The PDK used here is IHP SG13G2 with a modified .lib file: the timing, capacitance and power values were changed, while the .lef, .gds and wire RC files are unchanged. All results below are for the modified .lib, and differ from what the original PDK gives.

===== config.mk =====
export PLATFORM = ihp-sg13g2
export DESIGN_NAME = cookie_jar
export DESIGN_NICKNAME = d
export VERILOG_FILES = /design/src/rtl/cookie_pkg.sv /design/src/rtl/jar_fifo.sv /design/src/rtl/cookie_jar.sv
export SDC_FILE = /design/constraint.sdc
export NUM_CORES = 1
export LEC_CHECK = 0
export BUFFER_PORTS_ARGS = -buffer_cell sg13g2_buf_2
export CAP_MARGIN = 20
export CORE_MARGIN = 25
export CORE_UTILIZATION = 64
export CTS_CLUSTER_DIAMETER = 80
export DETAILED_ROUTE_END_ITERATION = 12
export LIB_FILES = /design/modified/sg13g2_stdcell_typ_1p20V_25C.lib
export PLACE_DENSITY = 0.95
export SLEW_MARGIN = 20
export SYNTH_ARGS = -nofsm -noshare
export SYNTH_HDL_FRONTEND = slang
export SYNTH_SLANG_ARGS = --single-unit

===== constraint.sdc =====
create_clock -name clk -period 2.6 [get_ports clk]
set_input_delay 0.13 -clock clk [delete_from_list [all_inputs] [get_ports clk]]
set_output_delay 0.13 -clock clk [all_outputs]
set_load 0.01 [all_outputs]

===== src/rtl/cookie_pkg.sv =====
// Shared types and constants for the cookie jar random-word packer.
package cookie_pkg;

  typedef enum logic {
    FIRST  = 1'b0,
    SECOND = 1'b1
  } debias_state_e;

  localparam int DEF_WIDTH = 8;
  localparam int DEF_DEPTH = 4;

  function automatic int cnt_width(input int depth);
    return $clog2(depth + 1);
  endfunction

endpackage


===== src/rtl/jar_fifo.sv =====
// Show-ahead synchronous FIFO: head word visible the cycle after push into an empty FIFO.
// Push while full is accepted only when a pop happens on the same edge; otherwise it is refused.
module jar_fifo
  import cookie_pkg::*;
#(
  parameter int WIDTH = DEF_WIDTH,
  parameter int DEPTH = DEF_DEPTH,
  localparam int AW   = $clog2(DEPTH),
  localparam int CW   = cnt_width(DEPTH)
) (
  input  logic             clk,
  input  logic             rst_n,
  input  logic             push_vld,
  input  logic [WIDTH-1:0] push_dat,
  input  logic             pop_rdy,
  output logic [WIDTH-1:0] head_dat,
  output logic             full,
  output logic             empty,
  output logic [CW-1:0]    count
);

  logic [WIDTH-1:0] mem_q [DEPTH];
  logic [WIDTH-1:0] mem_d [DEPTH];
  logic [AW-1:0]    wr_ptr_q, wr_ptr_d;
  logic [AW-1:0]    rd_ptr_q, rd_ptr_d;
  logic [CW-1:0]    count_q, count_d;
  logic             pop_ok;
  logic             push_ok;

  assign empty    = (count_q == '0);
  assign full     = (count_q == CW'(DEPTH));
  assign count    = count_q;
  assign head_dat = mem_q[rd_ptr_q];

  // A full FIFO can still take a word when the head leaves on the same edge.
  assign pop_ok  = pop_rdy && !empty;
  assign push_ok = push_vld && (!full || pop_ok);

  always_comb begin
    mem_d    = mem_q;
    wr_ptr_d = wr_ptr_q;
    rd_ptr_d = rd_ptr_q;
    count_d  = count_q;
    if (push_ok) begin
      mem_d[wr_ptr_q] = push_dat;
      wr_ptr_d        = wr_ptr_q + AW'(1);
    end
    if (pop_ok) begin
      rd_ptr_d = rd_ptr_q + AW'(1);
    end
    case ({push_ok, pop_ok})
      2'b10:   count_d = count_q + CW'(1);
      2'b01:   count_d = count_q - CW'(1);
      default: count_d = count_q;
    endcase
  end

  always_ff @(posedge clk) begin
    if (!rst_n) begin
      for (int i = 0; i < DEPTH; i++) begin
        mem_q[i] <= '0;
      end
      wr_ptr_q <= '0;
      rd_ptr_q <= '0;
      count_q  <= '0;
    end else begin
      mem_q    <= mem_d;
      wr_ptr_q <= wr_ptr_d;
      rd_ptr_q <= rd_ptr_d;
      count_q  <= count_d;
    end
  end

endmodule


===== src/rtl/cookie_jar.sv =====
// Debiases the grid's serial bits, packs them MSB-first into words and queues them for the host.
// Words appear on valid_o the cycle after completion; words completing into a full, non-draining FIFO are dropped and flagged.
module cookie_jar
  import cookie_pkg::*;
#(
  parameter int WIDTH  = DEF_WIDTH,
  parameter int DEPTH  = DEF_DEPTH,
  parameter int DEBIAS = 1,
  localparam int CW    = cnt_width(DEPTH),
  localparam int BCW   = $clog2(WIDTH)
) (
  input  logic             clk,
  input  logic             rst_n,
  input  logic             en,
  input  logic             rbit,
  output logic [WIDTH-1:0] data_o,
  output logic             valid_o,
  input  logic             ready_i,
  output logic [CW-1:0]    count_o,
  output logic             overflow_o,
  input  logic             clr_ovf
);

  debias_state_e    state_q, state_d;
  logic             a_q, a_d;
  logic [BCW-1:0]   bit_cnt_q, bit_cnt_d;
  logic [WIDTH-1:0] shreg_q, shreg_d;
  logic             ovf_q, ovf_d;

  logic             emit;
  logic             ebit;
  logic             push_vld;
  logic [WIDTH-1:0] push_dat;
  logic             fifo_full;
  logic             fifo_empty;
  logic             drop;

  always_comb begin
    state_d   = state_q;
    a_d       = a_q;
    bit_cnt_d = bit_cnt_q;
    shreg_d   = shreg_q;
    emit      = 1'b0;
    ebit      = 1'b0;
    push_vld  = 1'b0;
    if (en) begin
      if (DEBIAS != 0) begin
        if (state_q == FIRST) begin
          a_d     = rbit;
          state_d = SECOND;
        end else begin
          // Unequal pair yields its first bit; equal pairs carry no entropy.
          state_d = FIRST;
          emit    = (a_q != rbit);
          ebit    = a_q;
        end
      end else begin
        emit = 1'b1;
        ebit = rbit;
      end
    end
    if (emit) begin
      shreg_d = {shreg_q[WIDTH-2:0], ebit};
      if (bit_cnt_q == BCW'(WIDTH - 1)) begin
        push_vld  = 1'b1;
        bit_cnt_d = '0;
      end else begin
        bit_cnt_d = bit_cnt_q + BCW'(1);
      end
    end
    push_dat = shreg_d;
  end

  // Set beats clear when a drop lands on the same edge as clr_ovf.
  assign drop  = push_vld && fifo_full && !(valid_o && ready_i);
  assign ovf_d = drop || (ovf_q && !clr_ovf);

  always_ff @(posedge clk) begin
    if (!rst_n) begin
      state_q   <= FIRST;
      a_q       <= 1'b0;
      bit_cnt_q <= '0;
      shreg_q   <= '0;
      ovf_q     <= 1'b0;
    end else begin
      state_q   <= state_d;
      a_q       <= a_d;
      bit_cnt_q <= bit_cnt_d;
      shreg_q   <= shreg_d;
      ovf_q     <= ovf_d;
    end
  end

  jar_fifo #(
    .WIDTH (WIDTH),
    .DEPTH (DEPTH)
  ) u_fifo (
    .clk      (clk),
    .rst_n    (rst_n),
    .push_vld (push_vld),
    .push_dat (push_dat),
    .pop_rdy  (ready_i),
    .head_dat (data_o),
    .full     (fifo_full),
    .empty    (fifo_empty),
    .count    (count_o)
  );

  assign valid_o    = !fifo_empty;
  assign overflow_o = ovf_q;

endmodule


===== ihp-sg13g2_excerpts/config.mk =====
# From ihp-sg13g2/config.mk (excerpt)
# The design's config.mk overrides what is set with ?=.
export DONT_USE_CELLS += \
sg13g2_lgcp_1 \
sg13g2_sighold \
sg13g2_slgcp_1 \
sg13g2_dfrbp_2
export CORE_MARGIN ?= 17.5
export PLACE_DENSITY ?= 0.65
export MIN_ROUTING_LAYER    ?= Metal2
export MAX_ROUTING_LAYER    ?= Metal5

===== ihp-sg13g2_excerpts/tech.lef =====
# From ihp-sg13g2/lef/sg13g2_tech.lef (excerpt)
LAYER Metal2
  TYPE ROUTING ;
  DIRECTION VERTICAL ;
  PITCH 0.48 ;
  WIDTH 0.20 ;
END Metal2
LAYER Metal3
  TYPE ROUTING ;
  DIRECTION HORIZONTAL ;
  PITCH 0.42 ;
  WIDTH 0.20 ;
END Metal3
LAYER Metal4
  TYPE ROUTING ;
  DIRECTION VERTICAL ;
  PITCH 0.48 ;
  WIDTH 0.20 ;
END Metal4
LAYER Metal5
  TYPE ROUTING ;
  DIRECTION HORIZONTAL ;
  PITCH 0.42 ;
  WIDTH 0.20 ;
END Metal5
# From ihp-sg13g2/lef/sg13g2_stdcell.lef (excerpt)
SITE CoreSite
  CLASS CORE ;
  SIZE 0.48 BY 3.78 ;
END CoreSite

===== ihp-sg13g2_excerpts/setRC.tcl =====
# From ihp-sg13g2/setRC.tcl (excerpt)
# kohm/um and pF/um, for estimates until the routed wires are extracted.
set_layer_rc -layer Metal2 -resistance 2.53519E-03 -capacitance 1.69121E-04
set_layer_rc -layer Metal3 -resistance 1.54329E-03 -capacitance 1.82832E-04
set_layer_rc -layer Metal4 -resistance 6.31424E-04 -capacitance 1.66454E-04
set_layer_rc -layer Metal5 -resistance 6.84051E-04 -capacitance 8.57431E-05
set_wire_rc -signal -resistance 2.07259E-03 -capacitance 1.73072E-04
set_wire_rc -clock -resistance 2.48603E-03 -capacitance 1.44812E-04

===== ihp-sg13g2_excerpts/modified/cells.lib =====
/* modified .lib (not the original values) */
/* Excerpt of the modified library that the flow read. It holds, for a selection of cell families,
   the type with the most total area after synthesis (run 1). Some cells of the worst setup path
   after layout (run 1) are included. Delay tables are given for some arcs of that path, cut to the
   rows and columns near its slews and loads. The other tables are samples, cut to their first index
   points. Everything else is left out. */
/* /design/modified/sg13g2_stdcell_typ_1p20V_25C.lib (modified) */
library (sg13g2_stdcell_typ_1p20V_25C) {
  delay_model : table_lookup;
  capacitive_load_unit (1,pf);
  leakage_power_unit : "1pW";
  time_unit : "1ns";
  voltage_unit : "1V";
  nom_voltage : 1.2;
  power_lut_template (POWER_7x7ds1) {
    variable_1 : input_transition_time;
    variable_2 : total_output_net_capacitance;
  }
  lu_table_template (TIMING_DELAY_7x7ds1) {
    variable_1 : input_net_transition;
    variable_2 : total_output_net_capacitance;
  }
  power_lut_template (passive_POWER_7x1ds1) {
    variable_1 : input_transition_time;
  }
  cell (sg13g2_a21oi_1) {
    area : 9.072;
    cell_leakage_power : 136.228;
    pin (Y) {
      direction : "output";
      function : "!((A1*A2)+B1)";
      max_capacitance : 0.3;
      timing () {
        related_pin : "A1";
        timing_sense : negative_unate;
        timing_type : combinational;
        cell_rise (TIMING_DELAY_7x7ds1) {
          index_1 ("0.0186, 0.0966");
          index_2 ("0.001, 0.0234");
          values ( \
            "0.0661434, 0.251971", \
            "0.102433, 0.297738" \
          );
        }
      }
    }
    pin (A1) {
      direction : "input";
      capacitance : 0.00298378;
    }
    pin (A2) {
      direction : "input";
      capacitance : 0.003019;
    }
    pin (B1) {
      direction : "input";
      capacitance : 0.00284951;
    }
  }
  cell (sg13g2_and2_1) {
    area : 9.072;
    cell_leakage_power : 339.897;
    pin (X) {
      direction : "output";
      function : "(A*B)";
      max_capacitance : 0.3;
    }
    pin (A) {
      direction : "input";
      capacitance : 0.00256799;
    }
    pin (B) {
      direction : "input";
      capacitance : 0.00256148;
    }
  }
  cell (sg13g2_and4_2) {
    area : 16.3296;
    pin (X) {
      direction : "output";
      function : "(A*B*C*D)";
      max_capacitance : 0.6;
      timing () {
        related_pin : "D";
        timing_sense : positive_unate;
        timing_type : combinational;
        cell_rise (TIMING_DELAY_7x7ds1) {
          index_1 ("0.0186, 0.0966");
          index_2 ("0.001, 0.0468");
          values ( \
            "0.203268, 0.322999", \
            "0.237886, 0.358068" \
          );
        }
      }
    }
    pin (A) {
      direction : "input";
      capacitance : 0.00239741;
    }
    pin (B) {
      direction : "input";
      capacitance : 0.00251751;
    }
    pin (C) {
      direction : "input";
      capacitance : 0.00251529;
    }
    pin (D) {
      direction : "input";
      capacitance : 0.00252207;
    }
  }
  cell (sg13g2_buf_1) {
    area : 7.2576;
    cell_leakage_power : 266.967;
    pin (X) {
      direction : "output";
      function : "A";
      max_capacitance : 0.3;
      timing () {
        related_pin : "A";
        timing_sense : positive_unate;
        timing_type : combinational;
        cell_fall (TIMING_DELAY_7x7ds1) {
          index_1 ("0.0186, 0.0966, 0.174, 0.3294, 0.6408, 1.263");
          index_2 ("0.001, 0.0234, 0.039");
          values ( \
            "0.0458475, 0.0938652, 0.124213", \
            "0.0743687, 0.123658, 0.154064", \
            "0.0917163, 0.142214, 0.172714", \
            "0.115471, 0.169292, 0.19971", \
            "0.146743, 0.206427, 0.236875", \
            "0.184705, 0.254829, 0.286384" \
          );
        }
      }
    }
    pin (A) {
      direction : "input";
      capacitance : 0.00305558;
    }
  }
  cell (sg13g2_dfrbpq_1) {
    area : 48.9888;
    cell_leakage_power : 735.143;
    pin (Q) {
      direction : "output";
      function : "IQ";
      max_capacitance : 0.3;
      timing () {
        related_pin : "CLK";
        timing_sense : non_unate;
        timing_type : rising_edge;
        cell_rise (TIMING_DELAY_7x7ds1) {
          index_1 ("0.0186, 0.0966");
          index_2 ("0.001, 0.0234, 0.039");
          values ( \
            "0.203206, 0.288023, 0.344334", \
            "0.252048, 0.337613, 0.394074" \
          );
        }
      }
    }
    pin (CLK) {
      direction : "input";
      capacitance : 0.00354519;
      internal_power () {
        rise_power (passive_POWER_7x1ds1) {
          index_1 ("0.0186, 0.0966");
          values ( \
            "0.0108259, 0.0104473" \
          );
        }
      }
    }
    pin (D) {
      direction : "input";
      capacitance : 0.00181711;
    }
    pin (RESET_B) {
      direction : "input";
      capacitance : 0.00651092;
    }
    ff (IQ,IQN) {
      clear : "RESET_B'";
      clocked_on : "CLK";
      next_state : "D";
    }
  }
  cell (sg13g2_inv_1) {
    area : 5.4432;
    cell_leakage_power : 118.446;
    pin (Y) {
      direction : "output";
      function : "!(A)";
      max_capacitance : 0.3;
      timing () {
        related_pin : "A";
        timing_sense : negative_unate;
        timing_type : combinational;
        cell_rise (TIMING_DELAY_7x7ds1) {
          index_1 ("0.0186, 0.0966");
          index_2 ("0.001, 0.0234");
          values ( \
            "0.0281736, 0.116309", \
            "0.0545718, 0.174509" \
          );
        }
      }
    }
    pin (A) {
      direction : "input";
      capacitance : 0.00295347;
    }
  }
  cell (sg13g2_mux4_1) {
    area : 38.1024;
    cell_leakage_power : 530.072;
    pin (X) {
      direction : "output";
      function : "(A0*(!S0*!S1))+(A1*(S0*!S1))+(A2*(!S0*S1))+(A3*(S0*S1))";
      max_capacitance : 0.3;
      timing () {
        related_pin : "A0";
        timing_sense : positive_unate;
        timing_type : combinational;
        cell_rise (TIMING_DELAY_7x7ds1) {
          index_1 ("0.0186, 0.0966, 0.174");
          index_2 ("0.001, 0.0234");
          values ( \
            "0.18699, 0.295358", \
            "0.231807, 0.340358", \
            "0.269284, 0.379124" \
          );
        }
      }
      internal_power () {
        related_pin : "S1";
        rise_power (POWER_7x7ds1) {
          index_1 ("0.0186, 0.0966");
          index_2 ("0.001, 0.0234");
          values ( \
            "0.0120471, 0.0125318", \
            "0.0125224, 0.0131095" \
          );
        }
      }
    }
    pin (A0) {
      direction : "input";
      capacitance : 0.00261546;
    }
    pin (A1) {
      direction : "input";
      capacitance : 0.00259416;
    }
    pin (A2) {
      direction : "input";
      capacitance : 0.00261419;
    }
    pin (A3) {
      direction : "input";
      capacitance : 0.00267224;
    }
    pin (S0) {
      direction : "input";
      capacitance : 0.00775385;
    }
    pin (S1) {
      direction : "input";
      capacitance : 0.00471697;
    }
  }
  cell (sg13g2_nand2_1) {
    area : 7.2576;
    cell_leakage_power : 158.429;
    pin (Y) {
      direction : "output";
      function : "!(A*B)";
      max_capacitance : 0.3;
    }
    pin (A) {
      direction : "input";
      capacitance : 0.00378057;
    }
    pin (B) {
      direction : "input";
      capacitance : 0.00390134;
    }
  }
  cell (sg13g2_nand4_1) {
    area : 10.8864;
    pin (Y) {
      direction : "output";
      function : "!(A*B*C*D)";
      max_capacitance : 0.3;
      timing () {
        related_pin : "C";
        timing_sense : negative_unate;
        timing_type : combinational;
        cell_fall (TIMING_DELAY_7x7ds1) {
          index_1 ("0.0966, 0.174");
          index_2 ("0.001, 0.0234, 0.039");
          values ( \
            "0.123711, 0.33878, 0.483831", \
            "0.14486, 0.369541, 0.51541" \
          );
        }
      }
    }
    pin (A) {
      direction : "input";
      capacitance : 0.00376105;
    }
    pin (B) {
      direction : "input";
      capacitance : 0.00394355;
    }
    pin (C) {
      direction : "input";
      capacitance : 0.00396808;
    }
    pin (D) {
      direction : "input";
      capacitance : 0.00392914;
    }
  }
  cell (sg13g2_nor2_1) {
    area : 7.2576;
    cell_leakage_power : 155.067;
    pin (Y) {
      direction : "output";
      function : "!(A+B)";
      max_capacitance : 0.3;
      internal_power () {
        related_pin : "B";
        rise_power (POWER_7x7ds1) {
          index_1 ("0.0186, 0.0966");
          index_2 ("0.001, 0.0234");
          values ( \
            "0.00201821, 0.00239569", \
            "0.00194284, 0.00216684" \
          );
        }
      }
    }
    pin (A) {
      direction : "input";
      capacitance : 0.00361841;
    }
    pin (B) {
      direction : "input";
      capacitance : 0.00347368;
    }
  }
  cell (sg13g2_nor2b_1) {
    area : 9.072;
    pin (Y) {
      direction : "output";
      function : "!(A+!B_N)";
      max_capacitance : 0.3;
      timing () {
        related_pin : "B_N";
        timing_sense : positive_unate;
        timing_type : combinational;
        cell_fall (TIMING_DELAY_7x7ds1) {
          index_1 ("0.0966, 0.174");
          index_2 ("0.001, 0.0234, 0.039");
          values ( \
            "0.0849379, 0.135695, 0.167963", \
            "0.10401, 0.15567, 0.187998" \
          );
        }
      }
    }
    pin (A) {
      direction : "input";
      capacitance : 0.00347894;
    }
    pin (B_N) {
      direction : "input";
      capacitance : 0.00269646;
    }
  }
  cell (sg13g2_o21ai_1) {
    area : 9.072;
    cell_leakage_power : 181.095;
    pin (Y) {
      direction : "output";
      function : "!((A1+A2)*B1)";
      max_capacitance : 0.3;
      timing () {
        related_pin : "A1";
        timing_sense : negative_unate;
        timing_type : combinational;
        cell_rise (TIMING_DELAY_7x7ds1) {
          index_1 ("0.0186, 0.0966");
          index_2 ("0.001, 0.0234");
          values ( \
            "0.0768677, 0.257171", \
            "0.109651, 0.294437" \
          );
        }
      }
    }
    pin (A1) {
      direction : "input";
      capacitance : 0.00357384;
    }
    pin (A2) {
      direction : "input";
      capacitance : 0.00354104;
    }
    pin (B1) {
      direction : "input";
      capacitance : 0.00340221;
    }
  }
  cell (sg13g2_or3_1) {
    area : 12.7008;
    cell_leakage_power : 187.761;
    pin (X) {
      direction : "output";
      function : "(A+B+C)";
      max_capacitance : 0.3;
      timing () {
        related_pin : "A";
        timing_sense : positive_unate;
        timing_type : combinational;
        cell_rise (TIMING_DELAY_7x7ds1) {
          index_1 ("0.0186, 0.0966");
          index_2 ("0.001, 0.0234");
          values ( \
            "0.0632653, 0.129553", \
            "0.103333, 0.170007" \
          );
        }
      }
    }
    pin (A) {
      direction : "input";
      capacitance : 0.00264611;
    }
    pin (B) {
      direction : "input";
      capacitance : 0.00257818;
    }
    pin (C) {
      direction : "input";
      capacitance : 0.00245114;
    }
  }
  cell (sg13g2_tiehi) {
    area : 7.2576;
    cell_leakage_power : 122.519;
    pin (L_HI) {
      direction : "output";
      function : "1";
    }
  }
  cell (sg13g2_xor2_1) {
    area : 14.5152;
    cell_leakage_power : 279.074;
    pin (X) {
      direction : "output";
      function : "(A^B)";
      max_capacitance : 0.3;
      timing () {
        related_pin : "A";
        timing_sense : non_unate;
        timing_type : combinational;
        cell_rise (TIMING_DELAY_7x7ds1) {
          index_1 ("0.0186, 0.0966");
          index_2 ("0.001, 0.0234, 0.039");
          values ( \
            "0.0505045, 0.163974, 0.241688", \
            "0.0751121, 0.19244, 0.270407" \
          );
        }
      }
    }
    pin (A) {
      direction : "input";
      capacitance : 0.00563036;
    }
    pin (B) {
      direction : "input";
      capacitance : 0.0050329;
    }
  }
}

# results with the modified .lib
# Yosys cells after proc, flatten, opt, wreduce, memory -nomap -nowiden
# Index checks and enable logic that the tools add are counted.
[op_classes]
add_sub_neg = 5
order_cmp = 3
n_eq_ne = 5
mux = 16
bitwise_logic = 3
reduce_logical = 15
[op_table]
columns = ["operator", "count"]
rows = [
  ["$bwmux W32", 1],
  ["$mux W8", 4],
  ["$bmux W8 S2", 1],
  ["$demux W8 S2", 1],
  ["$mux W1", 7],
  ["$add A3 B1 Y3 const B", 2],
  ["$eq A3 B3 Y1 const B", 2],
  ["$ge A3 B3 Y1 const B", 2],
  ["$logic_and A1 B1 Y1", 6],
  ["$not A2 Y3", 2],
  ["$pmux W3 S2", 1],
  ["$add A2 B1 Y2 const B", 2],
  ["$logic_not A1 Y1", 4],
  ["$logic_not A3 Y1", 1],
  ["$lt A3 B1 Y1 const B", 1],
  ["$mux W3", 1],
  ["$sub A3 B1 Y3 const B", 1],
  ["$eq A2 B1 Y1 const B", 1],
  ["$eq A2 B2 Y1 const B", 1],
  ["$logic_or A1 B1 Y1", 2],
  ["$reduce_and A2 Y1", 1],
  ["$reduce_bool A2 Y1", 1],
  ["$ne A1 B1 Y1", 1],
  ["$not A1 Y1", 1],
]
[totals]
regBits = 53
inputBits = 6
output_inout_bits = 13
elab_cells = 59

# Depth between registers and ports, before layout
# Gate-level depths: netlist (run 1).
[depth]
word_depth = 7
ltp_mapped = 7
ltp_nobuf = 5

# Modules after synthesis
# A second synthesis (run 1) with hierarchy kept.
[hier_totals]
cells_unflattened = 276
area_unflattened_um2 = 5203.7
[by_module_without_submodules]
columns = ["module", "n_inst", "cells_per_inst", "area_per_inst_um2", "seq_area_each_um2"]
rows = [
  ["jar_fifo", 1, 206, 3804.8, 1910.6],
  ["cookie_jar", 1, 70, 1398.9, 685.8],
]

# Worst setup path before layout (run 1)
# No wires, ideal clock.
[synth_path]
kind = "flip-flop to flip-flop"
start = "reg bit_cnt_q[0]"
end = "reg u_fifo.mem_q[30] in the netlist's numbering"
setup_time_ps = 163
t_arrival_ps = 1352
required_ps = 2437
setup_slack_ps = 1085
path_stages_with_launch = 8
path_buffers = 2
period_less_slack_ps = 1515
path_cell_list = "dfrbpq_1 and3_1 and4_2 buf_8 nand4_1 buf_4 nor2b_1 nor3_2"
[synth_via]
elab_chain_len = 4
[synth_lines]
columns = ["element", "line_no", "rtl"]
rows = [
  ["from (decl)", "cookie_jar.sv:26", "logic [BCW-1:0] bit_cnt_q, bit_cnt_d;"],
  ["from (signal assigned)", "cookie_jar.sv:88", "bit_cnt_q <= bit_cnt_d;"],
  ["$eq A3 B3 Y1", "cookie_jar.sv:64", "if (bit_cnt_q == BCW'(WIDTH - 1)) begin"],
  ["$mux W1", "cookie_jar.sv:64", ""],
  ["$mux W1", "cookie_jar.sv:62", "if (emit) begin"],
  ["$logic_and A1 B1 Y1", "jar_fifo.sv:37", "assign push_ok = push_vld && (!full || pop_ok);"],
  ["to (signal assigned)", "jar_fifo.sv:67", "mem_q <= mem_d;"],
  ["to (decl)", "jar_fifo.sv:22", "logic [WIDTH-1:0] mem_q [DEPTH];"],
]
# No other way between the ends.
# A chain may end at the register's enable or synchronous reset.

# Worst setup path after layout (run 1)
[layout_path]
start = "reg bit_cnt_q[0]"
end = "reg u_fifo.mem_q[9] in the netlist's numbering"
# Same word-level chain as after synthesis.

# The excerpt's cells in the synthesized netlist (run 1)
[synth_cells_by_type]
columns = ["lib_cell", "count", "area_um2"]
rows = [
  ["dfrbpq_1", 53, 2596.4],
  ["mux4_1", 8, 304.8],
  ["nor2_1", 36, 261.3],
  ["nor2b_1", 26, 235.9],
  ["and2_1", 11, 99.8],
  ["a21oi_1", 10, 90.7],
  ["nand2_1", 12, 87.1],
  ["xor2_1", 6, 87.1],
  ["buf_1", 9, 65.3],
  ["nand4_1", 6, 65.3],
  ["inv_1", 7, 38.1],
  ["o21ai_1", 3, 27.2],
  ["and4_2", 1, 16.3],
  ["or3_1", 1, 12.7],
  ["tiehi", 1, 7.3],
  ["other types (14)", 63, 743.9],
  ["all cells", 253, 4739.2],
]

# Slew, load and delay along the final worst setup path (run 1)
# With extracted wires. A load is pins plus wire; the timer also models wire resistance, so a delay can differ from the table's value at that load.
[layout_path_start]
kind = "flip-flop to flip-flop"
launch_clk_at_ns = 0.2133
[layout_arcs]
columns = ["lib_cell", "pins", "edges", "wire_delay_in_ns", "input_transition_ns", "output_load_pF", "arc_delay_ns", "out_arrival_ns"]
rows = [
  ["dfrbpq_1", "CLK->Q", "rise->rise", 0.0000, 0.0467, 0.0224, 0.3021, 0.5155],
  ["and3_1", "A->X", "rise->rise", 0.0001, 0.1273, 0.0071, 0.1837, 0.6992],
  ["and4_2", "D->X", "rise->rise", 0.0001, 0.0584, 0.0303, 0.2974, 0.9968],
  ["nand4_1", "C->Y", "rise->fall", 0.0003, 0.1157, 0.0317, 0.4232, 1.4203],
  ["buf_1", "A->X", "fall->fall", 0.0005, 0.4360, 0.0108, 0.1504, 1.5712],
  ["buf_1", "A->X", "fall->fall", 0.0001, 0.0458, 0.0372, 0.1309, 1.7022],
  ["nor2b_1", "B_N->Y", "fall->fall", 0.0004, 0.1047, 0.0051, 0.0962, 1.7988],
  ["nor3_1", "B->Y", "fall->rise", 0.0000, 0.0288, 0.0031, 0.0861, 1.8848],
]
[layout_capture]
t_arrival_ns = 1.8849
required_ns = 2.6456
setup_slack_ns = 0.7608

# results with the modified .lib
==> reports/results.ini, run 1 <==
[routing]
via_per_inst=5.72
drc=0
avgRoutedWirePerCell_um=21.7
wl_metal2_mm=4.23
drt_iter0_markers=131
dr.pass1.iters=4
metal3_length_mm=2.88
ant_nets=0
metal4_length_um=317
wl_mm=7.43
dr_total_vias=1956

[power]
powerDensity_nw_per_um2=275
power_w=0.00150
pwr-share-seq=0.723
power.leakage_nw=249
peakVddDrop_mv=2.50
pwr-share-clk=0.247
comb_power_share=0.030
cellInternalPower_w=0.00126
p_switching_w=0.000234
swShare=0.156

[final_layout]
seq_area_um2=2600
nNetsFinal=347
multi_input_area_um2=1960
area_delta_synth_final_pct=15.1
n_antenna_cell=0
fill_cells=302
layout-drive-gt1-share=0.0994
final_area_um2=5450

[hold_path]
holdCritPathClass=in2reg

[sta]
tightest_slew_ns=0.436
fin_setup_tns_ns=0
setup_viol=0
fmax_ghz=0.544
period_needed_ns=1.84
drv_fanout=0
rsz0062_at_grt=false
skew_ns=0.00573
relSlewSlack=0.826
setup_slack_ns=0.761
finalCritPeriodShare=0.707
hold_violations=0
drv_slew=0

[clock_tree]
cts_buffers=9
clk_latency_ns=0.22
cts_setup_buffers=0
numClockSinks=53
cts_tree=done
path_clk_slew_ns=0.05
htreeDepth=3
cts_resized=0
postCtsHoldBufs=0
clk_path_buf_depth=2
cts-root-buf=buf_4

[die]
die_x_um=136
taps=0
io_pins=19
die_height_um=136
die-area_um2=18500
rows=22
core-area_um2=7110
floorplan.initialDensity=0.667

[synth]
ys_top_cells_by_area=dfrbpq_1, mux4_1, nor2_1
netlist.area_leader.share=0.548
ys.flop_type=dfrbpq_1
synth_cells=253
ys_top_cells_by_count=dfrbpq_1, nor2_1, nor2b_1
ys_types=29
synth.most_common_cell=dfrbpq_1
yosysWarnings=1
synth_area_um2=4740
avgSynthCellArea_um2=18.7
synth_seq_area_share=0.548
synth-seq-cells=53
yosysTopAreaCell=dfrbpq_1

[worst_setup_path]
critPathCaptureType=flop
arrival_ns=1.88
path_class=reg2reg
cp.required_ns=2.65
path_max_fanout=8
start_kind=flop
reg2reg_slack_ns=0.76

[placed_design]
portBuffers=18
dp_slack_ns=0.810
gp_congestion=0.447
placedInstanceArea_um2=5300
place_hpwl_mm=5.89

[global_routing]
grt_use_metal4=0
busiest_layer=Metal2
gr-total-overflow=0
grt_use_metal2=0.168
grt_util_all_layers=0.0599
grt_max_degree=9
grt_pass1_vias=1956
gr-usage-metal3=0.0818
antenna_found_initial=0
grt_pass1_wl_mm=12.4

[run_status]
status=finished clean

[job]
max-cap-violations=0

## cells in the final DEF (no fill, tap or decap), drive strengths merged
cell    count
inv         7
and2       11
nand3       3
mux2        9
nand4       6
or3         1
dfrbpq     53
nand2      12
a21oi      10
mux4        8
a221oi      1
xor2        6
o21ai       3
tiehi      53
nor2       36
and3        2
and4        1
nand2b      9
nor3       26
a22oi       1
nor2b      26
nand3b      3
xnor2       3
buf        51
nor4        1
## layout make-up
cell class / instances / share of cell area
Timing Repair Buffer: 39 / 0.0579
Clock buffer: 12 / 0.0289
Multi-Input combinational cell: 178 / 0.360
Sequential cell: 53 / 0.476
Tie cell: 53 / 0.0705
Inverter: 7 / 0.00699
## stage by stage
stage	hold WS [ns]	util	cells
finish	0.120	0.768	342
global route	0.119	0.768	342
CTS	0.120	0.768	342
detailed placement	0.353	0.745	330
global placement	0.329	0.745	330
floorplan	0.249	-	305
## logic make-up after synthesis
group | share of synthesized area
muxes | 0.0988
xor gates and xnor gates | 0.0276
other | 0.00153
and+or+nand+nor | 0.257
DFF | 0.548
AOI/OAI and AO/OA | 0.0302
buffers and inverters | 0.0368
## per-layer routing
layer,part of all wire,vias up
Metal5,0,-
Metal4,0.043,0
Metal3,0.39,56
Metal2,0.57,869
Metal1,-,1031
## flip-flops by register name, indices dropped and copies added, names as in the netlist
| register | count |
|---|---|
| a_q | 1 |
| bit_cnt_q | 3 |
| overflow_o | 1 |
| shreg_q | 8 |
| state_q | 1 |
| u_fifo.count | 3 |
| u_fifo.mem_q | 32 |
| u_fifo.rd_ptr_q | 2 |
| u_fifo.wr_ptr_q | 2 |
## critical path: stages, from the launching register on
cell and delay [ns]:
dfrbpq_1 0.30, and3_1 0.18, and4_2 0.30, nand4_1 0.42, buf_1 0.15, buf_1 0.13, nor2b_1 0.10, nor3_1 0.09
## worst paths after layout
check                    from                to  cells past startpoint
min reg2reg  u_fifo.mem_q[21]  u_fifo.mem_q[21]                      2
max reg2reg      bit_cnt_q[0]   u_fifo.mem_q[9]                      7
max              bit_cnt_q[0]   u_fifo.mem_q[9]                      7
min                        en           state_q                      3
## power groups by stage
stage          combinational (W)  sequential [W]  clock [W]
3_5_place_dp           0.0000425         0.00110          0
3_3_place_gp           0.0000416         0.00110          0
4_1_cts                0.0000425         0.00108   0.000375
5_1_grt                0.0000492         0.00108   0.000408
6_report               0.0000445         0.00108   0.000370
2_1_floorplan          0.0000323         0.00110          0
No activity file was read; power rests on OpenSTA's default activity.
==> run 2: changes to the inputs <==
ABC_AREA = 1   (was unset)
CORE_UTILIZATION = 59   (was 64)
PLACE_DENSITY = 0.93   (was 0.95)
clock period = 1.75 ns   (was 2.6 ns; I/O delays follow)
# results with the modified .lib
==> reports/results.ini, run 2 <==
[run_status]
status=finished clean

[sta]
skew_ns=0.00549
fin_setup_tns_ns=0
relSlewSlack=0.913
drv_fanout=0
period_needed_ns=1.55
setup_viol=0
rsz0062_at_grt=false
fmax_ghz=0.646
setup_slack_ns=0.202
finalCritPeriodShare=0.884
drv_slew=0
tightest_slew_ns=0.218
hold_violations=0

[worst_setup_path]
start_kind=flop
path_class=reg2reg
cp.required_ns=1.81
reg2reg_slack_ns=0.20
path_max_fanout=8
r2r_start=bit_cnt_q[0]
r2r-end=u_fifo.mem_q[11]
arrival_ns=1.61
critPathCaptureType=flop
r2r_cells=9

[routing]
drt_iter0_markers=141
dr_total_vias=2347
avgRoutedWirePerCell_um=19.5
dr.pass1.iters=4
via_per_inst=5.43
ant_nets=0
drc=0
wl_mm=8.42

[die]
core-area_um2=7850
rows=23
taps=0
die_x_um=141
io_pins=19
die-area_um2=19800
floorplan.initialDensity=0.621
die_height_um=141

[final_layout]
final_common_cell=nor2_1
area_delta_synth_final_pct=16.5
fill_cells=376
n_antenna_cell=0
layout_common_cells=nor2_1, dfrbpq_1, tiehi, nor3_1, inv_1
nNetsFinal=437
layout-drive-gt1-share=0.0926
largestRegisters=u_fifo.mem_q: 32 flops, shreg_q: 8 flops
largest_register_ffs=32
max_flop_register=u_fifo.mem_q

[job]
max-cap-violations=0

[synth]
ys_types=21
yosysWarnings=1
synth_seq_area_share=0.533
synth-seq-cells=53
synth_area_um2=4870
synth_cells=332
ys_top_cells_by_area=dfrbpq_1, nor2_1, nor3_1
ys_top_cells_by_count=nor2_1, dfrbpq_1, nor3_1
ys.flop_type=dfrbpq_1
yosysTopAreaCell=dfrbpq_1
avgSynthCellArea_um2=14.7
netlist.area_leader.share=0.533
synth.most_common_cell=nor2_1

[power]
comb_power_share=0.154
pwr-share-seq=0.643
pwr-share-clk=0.203
swShare=0.224
cellInternalPower_w=0.00207
p_switching_w=0.000598
peakVddDrop_mv=4.03
powerDensity_nw_per_um2=470
power.leakage_nw=315
power_w=0.00267

[hold_path]
holdPathEnd=state_q
holdPathStages=3
holdCritPathClass=in2reg
hp-start=rst_n

[placed_design]
place_hpwl_mm=6.76
gp_congestion=0.469
dp_slack_ns=0.234
portBuffers=18

[clock_tree]
numClockSinks=53
cts-root-buf=buf_4
cts_buffers=9
cts_setup_buffers=0
postCtsHoldBufs=0
cts_resized=0
path_clk_slew_ns=0.05
clk_path_buf_depth=2
cts_tree=done
clk_latency_ns=0.22
htreeDepth=3

[global_routing]
grt_use_metal4=0.00234
grt_pass1_vias=2352
gr-usage-metal3=0.0879
busiest_layer=Metal2
gr-total-overflow=0
grt_max_degree=9
grt_pass1_wl_mm=13.9
grt_util_all_layers=0.0623
grt_use_metal2=0.169
antenna_found_initial=0

-- run 2: changes by cell type in the layout (fill, tap and decap cells not counted), moves of 8 or more --
cell / previous run / this run
nor2_1: 36 / 97
inv_1: 7 / 34
nor3_1: 23 / 48
a21oi_1: 10 / 27
nor2b_1: 26 / 12
and2_1: 11 / 1
buf_1: 21 / 31
mux2_1: 9 / 0
nand2b_1: 9 / 0
a22oi_1: 1 / 9
mux4_1: 8 / 0
nand2_1: 12 / 20
-- run 2: kinds of logic (layout without fill, tap and decap cells) --
| group | after synthesis | in the layout | share of synthesized area |
|---|---|---|---|
| simple gates | 188 | 188 | 0.309 |
| flops | 53 | 53 | 0.533 |
| xor+xnor | 3 | 3 | 0.00894 |
| buf+inv | 50 | 98 | 0.0738 |
| compound gates | 37 | 37 | 0.0733 |
| other cells | 1 | 53 | 0.00149 |
-- run 2: worst max path at each step --
stage,to,depth (start not counted),slack (ns),startpoint
6_report,u_fifo.mem_q[11],9,0.20,bit_cnt_q[0]
5_1_grt,u_fifo.mem_q[5],10,0.06,bit_cnt_q[1]
4_1_cts,u_fifo.mem_q[11],9,0.22,bit_cnt_q[0]
3_5_place_dp,u_fifo.mem_q[11],9,0.23,bit_cnt_q[0]
3_3_place_gp,u_fifo.mem_q[11],9,0.28,bit_cnt_q[0]
2_1_floorplan,u_fifo.mem_q[7],10,0.52,state_q
-- run 2: critical path, cell delays in order (launching register included) --
cell and delay, ns:
dfrbpq_1 0.26, inv_1 0.10, nor3_1 0.19, nand2_2 0.13, nor2_2 0.13, nand3_1 0.12
buf_1 0.13, buf_1 0.17, nor2_1 0.12, nor3_1 0.06
-- run 2: metrics by stage --
stage | util | area (µm²) | hold slack [ns] | std cells
global placement | 0.703 | 5520 | 0.286 | 420
detailed placement | 0.703 | 5520 | 0.290 | 420
global route | 0.723 | 5670 | 0.0490 | 432
finish | 0.723 | 5670 | 0.0573 | 432
CTS | 0.723 | 5670 | 0.0492 | 432
floorplan | - | 5250 | 0.204 | 384
-- run 2: cell type report --
type / count / area (µm²) / area share
sequential: 53 / 2600 / 0.458
multi-input combinational: 228 / 1910 / 0.336
timing repair buffer: 49 / 388 / 0.0684
tie: 53 / 385 / 0.0678
inverter: 37 / 240 / 0.0422
clock buffer: 12 / 158 / 0.0278
-- run 2: power groups by stage --
stage	Sequential (W)	Clock (W)	Combinational (W)
floorplan	0.00174	0	0.000255
global route	0.00172	0.000603	0.000459
finish	0.00171	0.000541	0.000411
detailed placement	0.00174	0	0.000408
CTS	0.00171	0.000553	0.000410
global placement	0.00173	0	0.000398
-- run 2: metal layers --
layer / routed length (µm) / share of wire / vias up
Metal1: - / - / 1252
Metal2: 4610 / 0.55 / 1019
Metal4: 505 / 0.060 / 0
Metal3: 3300 / 0.39 / 76
Metal5: 0 / 0 / -
==> run 3: changes to the inputs <==
ABC_AREA = 0   (was 1)
# results with the modified .lib
==> reports/results.ini, run 3 (synthesis gave the netlist of run 1 again) <==
[final_layout]
area_delta_synth_final_pct=15.8
final_area_um2=5490
n_antenna_cell=0
nNetsFinal=351
layout-drive-gt1-share=0.107
layout_common_cells=dfrbpq_1, tiehi, nor2_1, nor2b_1, buf_2
largestRegisters=u_fifo.mem_q: 32 flops, shreg_q: 8 flops
final_cells=346
max_flop_register=u_fifo.mem_q
largest_register_ffs=32

[worst_setup_path]
slowest_stage=nand4_1
path_class=reg2reg
path_buf_inv=1
crit_family=simple AND/OR/NAND/NOR gates
cp.required_ns=1.80
arrival_ns=1.67
critPathCaptureType=flop
path_cells=and3_1 > and4_2 > nand4_1 > buf_1 > nor2b_1 > nor3_1
worst_path_largest_cell_delay_ns=0.33
start_kind=flop
path_max_fanout=8

[sta]
finalCritPeriodShare=0.926
tightest_slew_ns=0.340
hold_violations=0
rsz0062_at_grt=false
setup_viol=0
drv_slew=0
skew_ns=0.00566
holdWs_ns=0.0736
fmax_ghz=0.617
drv_fanout=0
fin_setup_tns_ns=0
relSlewSlack=0.864
period_needed_ns=1.62

[power]
powerDensity_nw_per_um2=405
peakVddDrop_mv=2.97
power.leakage_nw=325

[die]
io_pins=19
rows=23
die_x_um=140
die-area_um2=19500
core-area_um2=7720
taps=0
floorplan.initialDensity=0.614
die_height_um=140

[routing]
drc=0
via_per_inst=5.54
drt_iter0_markers=127
avgRoutedWirePerCell_um=21.6
wl_mm=7.46
dr.pass1.iters=4
dr_total_vias=1916
ant_nets=0

[job]
max-cap-violations=0

[clock_tree]
clk_path_buf_depth=2
cts_buffers=9
postCtsHoldBufs=0
cts_tree=done
htreeDepth=3
cts-root-buf=buf_4
path_clk_slew_ns=0.05
cts_setup_buffers=0
numClockSinks=53
cts_resized=0
clk_latency_ns=0.21

[placed_design]
place_hpwl_mm=5.82
placedInstanceArea_um2=5330
dp_cells=334
gp_congestion=0.479
portBuffers=18

[global_routing]
grt_util_all_layers=0.0548
antenna_found_initial=0
grt_pass1_wl_mm=12.3
grt_max_degree=9
grt_pass1_vias=1992
gr-total-overflow=0

[run_status]
status=finished clean

[hold_path]
holdCritPathClass=in2reg

[run 3: report_power, final]
part           switching (W)  internal, W   total, W
Combinational      0.0000412    0.0000243  0.0000656
Sequential        0.00000332      0.00161    0.00161
Clock               0.000298     0.000248   0.000546
Total               0.000342      0.00188    0.00222
[run 3: final timing paths]
check / startpoint / to / slack, ns / depth (start not counted)
hold reg to reg: u_fifo.mem_q[24] / u_fifo.mem_q[24] / 0.38 / 2
setup / recovery: bit_cnt_q[0] / u_fifo.mem_q[13] / 0.13 / 6
hold / removal: en / state_q / 0.07 / 3
setup reg to reg: bit_cnt_q[0] / u_fifo.mem_q[13] / 0.13 / 6
[run 3: per-layer routing]
metal   wire [µm]  track usage  part of all wire  vias to the layer above
Metal5          0            0                 0                        -
Metal2       4230        0.153              0.57                      838
Metal3       2920       0.0750              0.39                       39
Metal4        307            0             0.041                        0
Metal1          -            -                 -                     1039
[run 3: cell type report]
type / count / area, µm²
clock buffers: 12 / 158
fillers: 349 / 2230
tie cells: 53 / 385
multi-input cells: 178 / 1960
flip-flops and latches: 53 / 2600
repair buffers: 43 / 350
inverters: 7 / 38.1
[run 3: metrics by stage]
step                worst slack [ns]  utilization  total power, W
global placement               0.224        0.690         0.00169
floorplan                      0.235            -         0.00168
finish                         0.129        0.711         0.00222
CTS                            0.154        0.711         0.00223
detailed placement             0.185        0.690         0.00169
global route                  0.0304        0.711         0.00229
[run 3: worst register-to-register path: stages, from the launching register on]
cell and delay (ns):
dfrbpq_1 0.29, and3_1 0.16, and4_2 0.29, nand4_1 0.33, buf_1 0.20, nor2b_1 0.10
nor3_1 0.08
